==> src/rtl/hero_txn_buffer.sv <==
`default_nettype none
// ============================================================================
// Module   : hero_txn_buffer
// Purpose  : Store-and-forward transaction buffer for hero write beats.
//            Beats of a transaction are written speculatively; the whole
//            transaction becomes visible at the output only once its DONE
//            beat has been stored. Transactions that overflow the storage
//            or exceed MAX_BEATS are discarded in full.
// Ports    :
//   clk            clock, all state changes on rising edge
//   rst            asynchronous active-high reset
//   in_cycle_type  beat type: 0 IDLE, 1 VALID, 2 DONE, 3 reserved
//   in_wdat        beat data
//   in_clk_en      beat qualifier
//   out_valid      output beat available
//   out_ready      output beat consumed when high with out_valid
//   out_wdat       output beat data
//   out_last       final beat of a transaction
//   overflow_err   sticky: a transaction was dropped for lack of space
//   proto_err      sticky: over-long transaction or reserved beat type
//   err_clr        clears both sticky flags
//   txn_count      committed transactions (statistics build only)
//   drop_count     discarded transactions (statistics build only)
// Config   : define HERO_TXN_BUFFER_STATS_EN to build the statistics
//            counters; otherwise txn_count/drop_count are tied to 0.
// Revision : 1.0 - initial release
// ============================================================================
module hero_txn_buffer #(
  parameter int DATA_WIDTH = 36,
  parameter int DEPTH      = 8,
  parameter int MAX_BEATS  = 16
) (
  input  logic                  clk,
  input  logic                  rst,
  input  logic [1:0]            in_cycle_type,
  input  logic [DATA_WIDTH-1:0] in_wdat,
  input  logic                  in_clk_en,
  output logic                  out_valid,
  input  logic                  out_ready,
  output logic [DATA_WIDTH-1:0] out_wdat,
  output logic                  out_last,
  output logic                  overflow_err,
  output logic                  proto_err,
  input  logic                  err_clr,
  output logic [15:0]           txn_count,
  output logic [15:0]           drop_count
);

  localparam int AW = $clog2(DEPTH);
  localparam int PW = AW + 1;
  localparam int CW = $clog2(MAX_BEATS + 1);

  typedef enum logic [1:0] {
    S_IDLE   = 2'd0,
    S_ACTIVE = 2'd1,
    S_DROP   = 2'd2
  } state_t;

  state_t          state, state_nx;
  logic [PW-1:0]   wr_ptr, wr_ptr_nx;   // speculative write pointer
  logic [PW-1:0]   cm_ptr, cm_ptr_nx;   // end of last committed transaction
  logic [PW-1:0]   rd_ptr;
  logic [CW-1:0]   beat_cnt, beat_cnt_nx;

  logic [DATA_WIDTH:0] mem [DEPTH];
  logic [DATA_WIDTH:0] rd_entry;

  logic is_valid, is_done, is_rsvd;
  logic full, too_long;
  logic accept_beat, reject;
  logic mem_we, set_ov, set_pe;

  assign is_valid = in_clk_en && (in_cycle_type == 2'd1);
  assign is_done  = in_clk_en && (in_cycle_type == 2'd2);
  assign is_rsvd  = in_clk_en && (in_cycle_type == 2'd3);

  // Full counts uncommitted beats too, and uses the registered rd_ptr, so a
  // read in the same cycle never makes room for the incoming beat.
  assign full     = (wr_ptr - rd_ptr) == PW'(DEPTH);
  assign too_long = (beat_cnt == CW'(MAX_BEATS));

  assign accept_beat = (state != S_DROP) && (is_valid || is_done);
  assign reject      = accept_beat && (full || too_long);

  always_ff @(posedge clk or posedge rst) begin
    if (rst) begin
      state    <= S_IDLE;
      wr_ptr   <= '0;
      cm_ptr   <= '0;
      rd_ptr   <= '0;
      beat_cnt <= '0;
    end else begin
      state    <= state_nx;
      wr_ptr   <= wr_ptr_nx;
      cm_ptr   <= cm_ptr_nx;
      beat_cnt <= beat_cnt_nx;
      if (out_valid && out_ready) begin
        rd_ptr <= rd_ptr + 1'b1;
      end
    end
  end

  always_comb begin
    state_nx    = state;
    wr_ptr_nx   = wr_ptr;
    cm_ptr_nx   = cm_ptr;
    beat_cnt_nx = beat_cnt;
    mem_we      = 1'b0;
    set_ov      = 1'b0;
    set_pe      = is_rsvd;
    case (state)
      S_IDLE, S_ACTIVE: begin
        if (reject) begin
          // Throw away every beat of this transaction written so far.
          wr_ptr_nx   = cm_ptr;
          beat_cnt_nx = '0;
          if (full) begin
            set_ov = 1'b1;
          end else begin
            set_pe = 1'b1;
          end
          state_nx = is_done ? S_IDLE : S_DROP;
        end else if (accept_beat) begin
          mem_we    = 1'b1;
          wr_ptr_nx = wr_ptr + 1'b1;
          if (is_done) begin
            // Commit lands together with the last write so the output can
            // see the transaction on the very next cycle.
            cm_ptr_nx   = wr_ptr + 1'b1;
            beat_cnt_nx = '0;
            state_nx    = S_IDLE;
          end else begin
            beat_cnt_nx = beat_cnt + 1'b1;
            state_nx    = S_ACTIVE;
          end
        end
      end
      S_DROP: begin
        if (is_done) begin
          state_nx = S_IDLE;
        end
      end
      default: state_nx = S_IDLE;
    endcase
  end

  always_ff @(posedge clk) begin
    if (mem_we) begin
      mem[wr_ptr[AW-1:0]] <= {is_done, in_wdat};
    end
  end

  // Entry rd_ptr is never rewritten while it is visible, because the write
  // side stalls on full, so the output stays stable under backpressure.
  assign rd_entry  = mem[rd_ptr[AW-1:0]];
  assign out_valid = (rd_ptr != cm_ptr);
  assign out_wdat  = out_valid ? rd_entry[DATA_WIDTH-1:0] : '0;
  assign out_last  = out_valid & rd_entry[DATA_WIDTH];

  // Set beats clear in the same cycle.
  always_ff @(posedge clk or posedge rst) begin
    if (rst) begin
      overflow_err <= 1'b0;
      proto_err    <= 1'b0;
    end else begin
      if (set_ov) begin
        overflow_err <= 1'b1;
      end else if (err_clr) begin
        overflow_err <= 1'b0;
      end
      if (set_pe) begin
        proto_err <= 1'b1;
      end else if (err_clr) begin
        proto_err <= 1'b0;
      end
    end
  end

`ifdef HERO_TXN_BUFFER_STATS_EN
  logic commit;
  logic [15:0] txn_q, drop_q;

  assign commit = accept_beat && !reject && is_done;

  always_ff @(posedge clk or posedge rst) begin
    if (rst) begin
      txn_q  <= '0;
      drop_q <= '0;
    end else begin
      if (commit && (txn_q != 16'hFFFF)) begin
        txn_q <= txn_q + 1'b1;
      end
      if (reject && (drop_q != 16'hFFFF)) begin
        drop_q <= drop_q + 1'b1;
      end
    end
  end

  assign txn_count  = txn_q;
  assign drop_count = drop_q;
`else
  assign txn_count  = 16'd0;
  assign drop_count = 16'd0;
`endif

endmodule
`default_nettype wire

==> config.mk <==
export PLATFORM = asap7
export DESIGN_NAME = hero_txn_buffer
export DESIGN_NICKNAME = d
export VERILOG_FILES = /design/src/rtl/hero_txn_buffer.sv
export SDC_FILE = /design/constraint.sdc
export NUM_CORES = 1
export LEC_CHECK = 0
export ABC_AREA = 0
export BUFFER_PORTS_ARGS = -buffer_cell BUFx2_ASAP7_75t_R
export CELL_PAD_IN_SITES_DETAIL_PLACEMENT = 1
export CELL_PAD_IN_SITES_GLOBAL_PLACEMENT = 1
export CORE_UTILIZATION = 25
export CORNER = TC
export DETAILED_ROUTE_END_ITERATION = 8
export PLACE_DENSITY_LB_ADDON = 0.1
export SYNTH_ARGS = -nofsm -noshare
export SYNTH_HDL_FRONTEND = slang
export SYNTH_SLANG_ARGS = --single-unit
==> constraint.sdc <==
# times in ps, capacitances in fF
create_clock -name clk -period 510 [get_ports clk]
set_input_delay 25.5 -clock clk [delete_from_list [all_inputs] [get_ports clk]]
set_output_delay 25.5 -clock clk [all_outputs]
set_load 1 [all_outputs]
# Word level (Yosys, flattened, before mapping)
# Memory sizes are Yosys's and may differ from the RTL's.
# Cells that the tools add are included.
classes:
  bitwise_logic: 2
  n_reduce_logical: 16
  eq_ne: 11
  n_lt_le_gt_ge: 0
  n_shift: 0
  div: 0
  mux: 26
  n_addsub: 4
  mul: 0
op_table:
  columns: ["operator", "count"]
  rows:
  - ["$mux 36", 1]
  - ["$mux 1", 15]
  - ["$mux 5", 3]
  - ["$add 4x1->4 const B", 2]
  - ["$mux 2", 4]
  - ["$mux 4", 2]
  - ["$eq 2x2->1 const B", 3]
  - ["$logic_and 1x1->1", 6]
  - ["$reduce_bool 2->1", 3]
  - ["$add 5x1->5 const B", 1]
  - ["$eq 5x5->1 const B", 1]
  - ["$eq 2x1->1 const B", 2]
  - ["$eq 4x4->1 const B", 1]
  - ["$ne 2x2->1 const B", 2]
  - ["$ne 4x4->1", 1]
  - ["$pmux 2 s2", 1]
  - ["$reduce_and 2->1", 2]
  - ["$reduce_and 4->1", 1]
  - ["$sub 4x4->4", 1]
  - ["$ne 3x3->1 const B", 1]
  - ["$logic_not 2->1", 1]
  - ["$logic_or 1x1->1", 2]
  - ["$reduce_or 2->1", 1]
  - ["$and 1x1->1", 1]
  - ["$not 1->1", 1]
totals:
  wordCells: 67
  ramBits: 296
  mem_count: 1
  in_bits: 43
  ff_bits: 21
  romBits: 0
  latchBits: 0
  out_inout_bits: 72
memory_table:
  columns: ["memory", "depth", "word_bits", "read_ports", "rd_clocked_by_memory_dff", "wr", "line", "rtl"]
  rows:
  - ["mem", 8, 37, 1, 0, 1, "65", "logic [DATA_WIDTH:0] mem [DEPTH];"]

# Logic depth before layout (Yosys ltp)
# Gate-level depths: netlist (run 1).
logic_depth:
  word_depth: 9
  depth_mapped: 9
  mapped_depth_nobuf: 5

# Worst setup path after synthesis (run 1)
# OpenSTA, ideal clock, no wires.
synth_path:
  kind: "register to register"
  startpoint: "reg wr_ptr[3]"
  endpoint: "mem mem[1][36] (netlist bit)"
  t_required_ps: 492.2
  slack_ps: 202.5
  t_arrival_ps: 289.7
  setup_time_ps: 17.8
  path_buffers: 3
  stages_incl_launch_ff: 9
  synth_period_minus_slack_ps: 307.5
  path_cell_list: "DFFASRHQNx1 > XNOR2x2 > OR4x2 > BUFx6f > AND5x2 > BUFx12f > BUFx12f > NOR2x1 > AO21x2"
synth_between:
  elab_chain_len: 8
synth_rtl:
  columns: ["element", "line", "rtl"]
  rows:
  - ["from (decl)", "60", "logic [PW-1:0] wr_ptr, wr_ptr_nx;"]
  - ["from (signal assigned)", "94", "wr_ptr <= wr_ptr_nx;"]
  - ["$sub 4x4->4", "79", "assign full = (wr_ptr - rd_ptr) == PW'(DEPTH);"]
  - ["$eq 4x4->1", "79", null]
  - ["$logic_or 1x1->1", "83", "assign reject = accept_beat && (full || too_long);"]
  - ["$logic_and 1x1->1", "83", null]
  - ["$mux 1", "113", "if (reject) begin"]
  - ["$mux 1", "111", "case (state)"]
  - ["$mux 1", "148", "if (mem_we) begin"]
  - ["$mux 1 (implied by the code)", "149", "mem[wr_ptr[AW-1:0]] <= {is_done, in_wdat};"]
  - ["to (decl)", "65", null]
# No other way between the ends.

# Worst setup path after layout (run 1)
layout_path:
  startpoint: "reg rd_ptr[0]"
  endpoint: "out out_wdat[19]"
layout_between:
  elab_chain_len: 2
  elab_cells_between_ends: 3
  cone_classes: "1 x eq/ne; 1 x mux; 1 x memory"
layout_rtl:
  columns: ["element", "line", "rtl"]
  rows:
  - ["from (decl)", "62", "logic [PW-1:0] rd_ptr;"]
  - ["from (signal assigned)", "98", "rd_ptr <= rd_ptr + 1'b1;"]
  - ["$mem_v2 8x37 / $ne 4x4->1 (equally long branches)", null, null]
  - ["$mux 36 *", "157", "assign out_wdat = out_valid ? rd_entry[DATA_WIDTH-1:0] : '0;"]
  - ["to (decl)", "40", "output logic [DATA_WIDTH-1:0] out_wdat,"]
# Mark *: on every way between the ends. The rest lies on a longest branch, timed or not.

==> out/metrics.cfg, run 1 <==
[setup_path]
critical_path_arrival_ps = 466
worst-path-max-fanout = 144
crit_path_slowest_cell = DFFASRHQNx1_ASAP7_75t_R
ordered_cell_list_for_the_critical_path = BUFx10 > OA211x2 > OR3x1 > AND3x1 > BUFx2
critical-path-top-delay-family = flip-flops
critPathLaunchType = register
timing.critical_path.to_type = primary output
worst-path-buf-inv = 2
max_stage_delay_ps = 83
cp.required_ps = 485
worst_setup_path_category = reg2out

[timing]
relSlewSlack_pct = 6.74
period_needed_ps = 491
report.final.hold_viol_count = 0
period_share_pct = 96.4
finalClockSkew_ps = 8.85
whs_ps = 7.24
final_worst_setup_slack_ps = 18.6
max_slew.worst_pin.slew_ps = 298
finalMaxSlewViolations = 0
maximum_achievable_frequency_mhz = 2030
grt_setup_unrepaired = false
fin_tns_setup_ps = 0
final_setup_violating_endpoints = 0

[place]
io_buffer_count = 82
place.detailed.hpwl_mm = 3.18
gp_routability_congestion = 0.524
preCtsSetupSlack_ps = 93.6
placement.cell_area_um2 = 227
dp_cells = 2034

[cts]
cts_bufs_inserted = 21
htree_levels = 1
clkLatencyLatePin_ps = 92
tritoncts = built
cts-root-buf = BUFx8_ASAP7_75t_R
tritoncts_num_sinks = 317
cts_buffer_depth = 3
cts_setup_buffers = 0
reg_clk_slew_reported_paths_ps = 16

[min_path]
holdCritPathClass = in2reg

[routing]
routed-via-count = 14900
viasPerCell = 6.69
m4_length_um = 221
routed_wl_mm = 5.24
antenna_left = 0
drc = 0
m2_length_mm = 2.45
drtPass1Iterations = 3
drtIter0Drc = 288
detail_route.wl_per_cell_um = 2.35
top_layer_used = M5
total_m3_wirelength_after_detailed_routing_mm = 2.44

[layout]
number_of_nets_in_the_layout = 1987
finalCoreUtilization_pct = 28.4
layout_common_cells = DFFHQNx1_ASAP7_75t_R, BUFx2_ASAP7_75t_R, NAND2x1_ASAP7_75t_R
layout.cells.most_common = DFFHQNx1_ASAP7_75t_R
drive_gt1_share_pct = 31.2
finalNonFillerCells = 2231
postLayoutCellArea_um2 = 248
diodes = 0
area_growth_pct = 12.2

[power_and_ir_drop]
static-leakage-power_nw = 195
power.total_mw = 4.43
power_per_cell_area_mw_per_mm2 = 17900
power.ir.vdd_worst_v = 0.00542

[grt]
grt.overflow.total = 0
first_pass_grt_wire_length_mm = 7.97
first_global_vias = 14700
grt_max_degree = 145
groute.usage.overall_pct = 6.17

[die]
std_cell_rows = 109
placeableCoreArea_um2 = 872
dieArea_mm2 = 0.00101
io_count = 115
floorplan.die.height_um = 31.7
initial_core_util_pct = 25.3
die_width_um = 31.7

[run]
cap_viol_max_count = 0

[outcome]
outcome = finished, final reports clean

[logic_synthesis]
synth_area_per_cell_um2 = 0.126
async_reset_ff_share_pct = 6.62
synthesis.instances = 1753
yosys_warnings = 1
synth.cell_area_um2 = 221
ys_ff_latch = 317
ys_types = 36
synth.yosys.seq_area_share_pct = 42.7
synth-main-ff-cell = DFFHQNx1_ASAP7_75t_R

==> power breakdown <==
part           switching [mW]  internal (mW)
sequential              0.305           1.44
combinational           0.888           1.18
clock                   0.281          0.332
==> flip-flops by register name, indices dropped and copies added (netlist names) <==
| register | flops |
|---|---|
| state | 2 |
| proto_err | 1 |
| beat_cnt | 5 |
| cm_ptr | 4 |
| overflow_err | 1 |
| rd_ptr | 4 |
| mem | 296 |
| wr_ptr | 4 |
==> worst reg2reg max path, stage by stage, from the launching register on <==
cell and delay, ps:
DFFASRHQNx1_ASAP7_75t_R 93, XOR2x2_ASAP7_75t_R 44, OR4x2_ASAP7_75t_R 65, AND5x1_ASAP7_75t_R 44, BUFx6f_ASAP7_75t_R 30, NOR2x1_ASAP7_75t_R 82
AO21x1_ASAP7_75t_R 21, BUFx2_ASAP7_75t_R 19
==> cell families after synthesis <==
kind of cell | Yosys count | synth area share, %
and+or+nand+nor | 609 | 24.5
AOI/OAI and AO/OA | 473 | 21.7
buffers and inverters | 335 | 9.74
DFF | 317 | 42.7
xor gates and xnor gates | 17 | 1.24
other | 2 | 0.0396
==> repair_timing <==
action                     CTS  global route
gates resized for setup      2             4
hold buffers               160             0
hold endpoints to repair   319             0
cloned                       0             0
setup endpoints to repair    4            25
==> layer usage <==
layer	GRT usage, %	vias up
M1	-	6070
M2	15.2	8388
M3	12.6	356
M4	1.05	102
M5	1.11	0
M6	0	0
M7	0	-
==> layout make-up <==
type | count | area (um^2)
fill | 4650 | 625
multi-input combinational | 1099 | 105
sequential | 317 | 94.3
timing repair buffer | 284 | 22.4
clock buffer | 31 | 8.00
tap | 273 | 7.96
inverter | 168 | 7.38
tie | 53 | 2.32
clock inverter | 6 | 0.510
==> cell usage after synthesis, types with 11 or more instances <==
cell	number	area share (%)
BUFx3_ASAP7_75t_R	18	0.71
OA21x2_ASAP7_75t_R	77	3.6
XOR2x2_ASAP7_75t_R	11	0.80
DFFHQNx1_ASAP7_75t_R	296	39
OA211x2_ASAP7_75t_R	152	8.0
AO21x1_ASAP7_75t_R	197	7.8
NOR2x1_ASAP7_75t_R	224	8.9
BUFx2_ASAP7_75t_R	126	4.2
INVx1_ASAP7_75t_R	168	3.3
BUFx4f_ASAP7_75t_R	15	0.79
AND3x1_ASAP7_75t_R	47	1.9
AO21x2_ASAP7_75t_R	30	1.4
OR3x1_ASAP7_75t_R	78	3.1
NAND2x1_ASAP7_75t_R	230	9.1
DFFASRHQNx1_ASAP7_75t_R	21	3.6
==> worst paths after layout <==
check,slack [ps],from,cells after the start,endpoint
max,19,rd_ptr[0],5,out_wdat[19]
min,7,in_wdat[2],4,mem[0][2]
max reg2reg,97,rd_ptr[1],7,mem[6][20]
min reg2reg,54,mem[6][36],1,mem[6][36]
max in group asynchronous,456,rst,4,rd_ptr[2]
min in group asynchronous,12,rst,4,state[1]
Note: power is estimated with default switching activity, not from simulation.
==> inputs of run 2 (changes only) <==
CORE_MARGIN = 0.75   (was unset)
TNS_END_PERCENT = 50   (was unset)
clock period = 635 ps   (was 510 ps; I/O delays follow)
==> out/metrics.cfg, run 2 (synthesized netlist as in run 1, its figures left out) <==
[outcome]
outcome = finished, final reports clean

[grt]
grt.overflow.total = 0
groute.usage.overall_pct = 6.55
grt_max_degree = 157
first_global_vias = 14100
first_pass_grt_wire_length_mm = 8.00

[layout]
number_of_flip_flops_in_the_largest_register = 296
finalNonFillerCells = 2136
area_growth_pct = 9.06
diodes = 0
postLayoutCellArea_um2 = 241
drive_gt1_share_pct = 27.6
layout.cells.most_common = DFFHQNx1_ASAP7_75t_R
number_of_nets_in_the_layout = 1892
layout_common_cells = DFFHQNx1_ASAP7_75t_R, NAND2x1_ASAP7_75t_R, NOR2x1_ASAP7_75t_R

[cts]
tritoncts = built
cts-root-buf = BUFx8_ASAP7_75t_R
ctsHoldBuffers = 86
cts_resized = 0
tritoncts_num_sinks = 317
clkLatencyLatePin_ps = 92
cts_setup_buffers = 0
cts_buffer_depth = 3
cts_bufs_inserted = 21
htree_levels = 1
reg_clk_slew_reported_paths_ps = 17

[timing]
max_slew.worst_pin.slew_ps = 252
fin_tns_setup_ps = 0
finalClockSkew_ps = 9.70
report.final.hold_viol_count = 0
final_setup_violating_endpoints = 0
relSlewSlack_pct = 21.3
grt_setup_unrepaired = false
period_share_pct = 83.0
final_worst_setup_slack_ps = 108
maximum_achievable_frequency_mhz = 1900
finalMaxSlewViolations = 0
period_needed_ps = 527

[setup_path]
worst_setup_path_category = reg2out
crit_path_slowest_cell = DFFASRHQNx1_ASAP7_75t_R
critical_path_arrival_ps = 495
cp.required_ps = 603
worst-path-max-fanout = 34
timing.critical_path.to_type = primary output
ordered_cell_list_for_the_critical_path = BUFx3 > XOR2x2 > OR4x1 > BUFx3 > AND3x1 > BUFx2
critPathLaunchType = register
cpMostUsedCell = BUFx3_ASAP7_75t_R
max_stage_delay_ps = 76

[die]
placeableCoreArea_um2 = 874
die_width_um = 31.2
std_cell_rows = 109
floorplan.die.height_um = 31.2
dieArea_um2 = 974
io_count = 115
initial_core_util_pct = 25.3

[routing]
drtIter0Drc = 192
detail_route.wl_per_cell_um = 2.52
drtPass1Iterations = 4
antenna_left = 0
routed_wl_mm = 5.39
viasPerCell = 6.85
drc = 0
routed-via-count = 14600

[place]
place.detailed.hpwl_mm = 3.03
preCtsSetupSlack_ps = 191
gp_routability_congestion = 0.514
io_buffer_count = 82
dp_cells = 2013
placement.cell_area_um2 = 225

[power_and_ir_drop]
power.ir.vdd_worst_v = 0.00502
static-leakage-power_nw = 186
comb_power_share_pct = 45.4
clock_power_share_pct = 14.9
power_per_cell_area_mw_per_mm2 = 14700
net_switching_mw = 1.17
power.switching_fraction_pct = 33.1
power.total_mw = 3.53
sequentialPowerShare_pct = 39.7
cell_internal_pwr_mw = 2.36

[run]
cap_viol_max_count = 0

[min_path]
holdCritPathClass = in2async

-- run 2: cell count changes in the layout (fill, tap and decap cells not counted), moves of 2 or more --
cell                previous run  this run
BUFx2_ASAP7_75t_R            245       171
INVx3_ASAP7_75t_R              4         1
BUFx24_ASAP7_75t_R             1         3
BUFx6f_ASAP7_75t_R            12         5
BUFx4f_ASAP7_75t_R             3         5
BUFx3_ASAP7_75t_R             26        14
-- run 2: critical path, delay by kind of cell, from the launching register on --
family | cells | cell delay [ps]
XOR/XNOR | 1 | 43
buffers and inverters | 3 | 128
flip-flops | 1 | 76
AND/OR/NAND/NOR | 2 | 109
-- run 2: through the flow --
step	hold WS, ps	util, %
2_1_floorplan	26.5	-
3_3_place_gp	47.4	25.8
3_5_place_dp	47.3	25.8
4_1_cts	1.28	27.5
5_1_grt	1.55	27.5
6_report	7.56	27.5
-- run 2: path summary, 6_finish.rpt --
kind,startpoint,to,slack [ps],cells past startpoint
max in group asynchronous,rst,beat_cnt[2],587,3
worst min-delay path,rst,rd_ptr[3],8,3
worst max register to register,wr_ptr[2],mem[5][31],173,6
min in group clk,in_wdat[30],mem[6][30],8,4
worst max-delay path,rd_ptr[1],out_wdat[1],108,6
worst min register to register,mem[0][36],mem[0][36],54,1
-- run 2: area by class of cell --
| cell class | count | area, um^2 |
|---|---|---|
| multi-input cells | 1099 | 105 |
| inverters | 168 | 7.38 |
| flip-flops and latches | 317 | 94.3 |
| repair buffers | 189 | 14.6 |
| well taps | 273 | 7.96 |
| fillers | 4582 | 633 |
| clock buffers | 36 | 9.23 |
| tie cells | 53 | 2.32 |
| clock inverters | 1 | 0.0729 |
-- run 2: power by group through the flow --
stage	combinational, mW	clock (mW)	sequential (mW)
global route	1.71	0.559	1.42
detailed placement	1.61	0	1.42
finish	1.60	0.527	1.40
floorplan	1.39	0	1.39
global placement	1.61	0	1.42
CTS	1.63	0.542	1.41
-- run 2: per-layer routing --
metal	track usage (%)	wire length, um
M2	16.4	2570
M3	13.2	2510
M4	1.04	200
M5	1.03	104
M6	0	0
M7	0	0
==> inputs of run 3 (changes only) <==
ABC_AREA = 1   (was 0)
clock period = 460 ps   (was 635 ps; I/O delays follow)
==> out/metrics.cfg, run 3 <==
[timing]
period_needed_ps = 440
max_slew.worst_pin.slew_ps = 243
finalMaxSlewViolations = 0
fin_tns_setup_ps = 0
grt_setup_unrepaired = false
whs_ps = 7.16
period_share_pct = 95.7
report.final.hold_viol_count = 0
final_worst_setup_slack_ps = 19.7
finalClockSkew_ps = 9.57
final_setup_violating_endpoints = 0
maximum_achievable_frequency_mhz = 2270
relSlewSlack_pct = 23.9

[die]
floorplan.die.height_um = 34.6
initial_core_util_pct = 25.2
io_count = 115
die_width_um = 34.6
placeableCoreArea_mm2 = 0.00109
dieArea_mm2 = 0.00120
std_cell_rows = 122

[power_and_ir_drop]
static-leakage-power_nw = 223
power_per_cell_area_mw_per_mm2 = 18400
power.ir.vdd_worst_v = 0.00895
power.total_mw = 5.44

[cts]
tritoncts_num_sinks = 317
clkLatencyLatePin_ps = 95
cts_buffer_depth = 3
cts-root-buf = BUFx8_ASAP7_75t_R
tritoncts = built
reg_clk_slew_reported_paths_ps = 18
cts_bufs_inserted = 22
htree_levels = 1

[logic_synthesis]
ys_ff_latch = 317
synthesis.instances = 2194
post_synth_main_area_contributors = DFFHQNx1_ASAP7_75t_R, AO21x1_ASAP7_75t_R, NAND3x1_ASAP7_75t_R
synth_top_area_cell = DFFHQNx1_ASAP7_75t_R
synth_top_area_share_pct = 31.5
ys_types = 31
synth.yosys.seq_area_share_pct = 34.4
synth.cells.most_frequent = AO21x1_ASAP7_75t_R, OAI21x1_ASAP7_75t_R, DFFHQNx1_ASAP7_75t_R
synth_area_per_cell_um2 = 0.125
synth-main-ff-cell = DFFHQNx1_ASAP7_75t_R
yosys_warnings = 1
synth_most_common_cell = AO21x1_ASAP7_75t_R
synth.cell_area_um2 = 274
async_reset_ff_share_pct = 6.62

[layout]
diodes = 0
area_growth_pct = 8.18
drive_gt1_share_pct = 15.3
number_of_flip_flops_in_the_largest_register = 296
number_of_nets_in_the_layout = 2331
layout.cells.most_common = AO21x1_ASAP7_75t_R
layout_common_cells = AO21x1_ASAP7_75t_R, OAI21x1_ASAP7_75t_R, DFFHQNx1_ASAP7_75t_R
finalNonFillerCells = 2610

[setup_path]
cpMostUsedCell = AO21x1_ASAP7_75t_R
cp.required_ps = 437
critical-path-top-delay-family = buffers and inverters
critical_path_arrival_ps = 417
critPathLaunchType = register
ff2ff_path_depth = 8
ordered_cell_list_for_the_critical_path = BUFx3 > BUFx3 > BUFx6f > AO21x1 > AO21x1 > AO21x1 > AOI21x1 > BUFx2
worst_setup_path_category = reg2out
worst-path-max-fanout = 71
max_stage_delay_ps = 69
crit_path_slowest_cell = DFFASRHQNx1_ASAP7_75t_R
worst-path-buf-inv = 4
crit_cells = 8
timing.critical_path.to_type = primary output

[place]
gp_routability_congestion = 0.518
io_buffer_count = 82
dp_cells = 2443
preCtsSetupSlack_ps = 72.2
place.detailed.hpwl_mm = 4.55

[min_path]
worstHoldPathCells = 5
holdCritPathClass = in2reg

[routing]
routed_wl_mm = 7.94
routed-via-count = 18900
drtIter0Drc = 173
detail_route.wl_per_cell_um = 3.04
antenna_left = 0
viasPerCell = 7.24
drtPass1Iterations = 4
drc = 0

[grt]
first_pass_grt_wire_length_mm = 11.6
grt.overflow.total = 0
groute.usage.overall_pct = 7.95
grt_max_degree = 76
first_global_vias = 18800

[outcome]
outcome = finished, final reports clean

[run]
cap_viol_max_count = 0

## run 3: power breakdown
group | switching, mW | internal [mW] | total (mW) | leakage, nW
logic | 1.79 | 1.15 | 2.94 | 138
clock network | 0.331 | 0.418 | 0.749 | 14.6
registers | 0.222 | 1.53 | 1.75 | 71.2
total | 2.35 | 3.09 | 5.44 | 223
## run 3: kinds of logic (layout without fill, tap and decap cells)
logic type | Yosys count | in the layout | share of synthesized area, %
compound gates | 808 | 808 | 29.7
buf+inv | 540 | 599 | 12.4
simple gates | 510 | 510 | 22.5
flops | 317 | 317 | 34.4
xor+xnor | 17 | 17 | 1.00
other cells | 2 | 53 | 0.0319
## run 3: tightest hold or removal path, delay by kind of cell
kind	cells	cell delay [ps]
buffers and inverters	3	63
and+or+nand+nor	2	31
## run 3: routing by layer
layer	wire (um)	global-route usage [%]
M5	139	0.962
M2	3510	19.0
M4	300	1.10
M3	3990	17.1
M6	0	0
M7	0	0
## run 3: cell type report
type / instances / area [um^2]
sequential: 317 / 94.3
fill: 5736 / 792
timing repair buffer: 270 / 22.7
multi-input combinational: 1335 / 146
inverter: 289 / 12.9
tap: 306 / 8.92
tie: 53 / 2.32
clock inverter: 6 / 0.481
clock buffer: 34 / 9.08
## run 3: stage by stage
stage / instance area (um^2) / util (%)
floorplan: 276 / -
global placement: 277 / 25.5
detailed placement: 277 / 25.5
CTS: 296 / 27.2
global route: 296 / 27.2
finish: 296 / 27.2
## run 3: worst paths after layout
check	from	to	slack, ps
worst max-delay path	rd_ptr[0]	out_wdat[20]	20
worst max register to register	wr_ptr[0]	mem[1][21]	59
min in group asynchronous	rst	cm_ptr[3]	7
max in group asynchronous	rst	beat_cnt[0]	411
worst min-delay path	in_wdat[20]	mem[2][20]	7
worst min register to register	mem[3][35]	mem[3][35]	63
## run 3: timing repair
item | CTS | global route
setup buffers | 2 | 3
setup endpoints to repair | 7 | 10
pin swaps | 0 | 0
gates resized for setup | 2 | 2
hold buffers | 122 | 0
endpoints found under the hold margin | 318 | 0
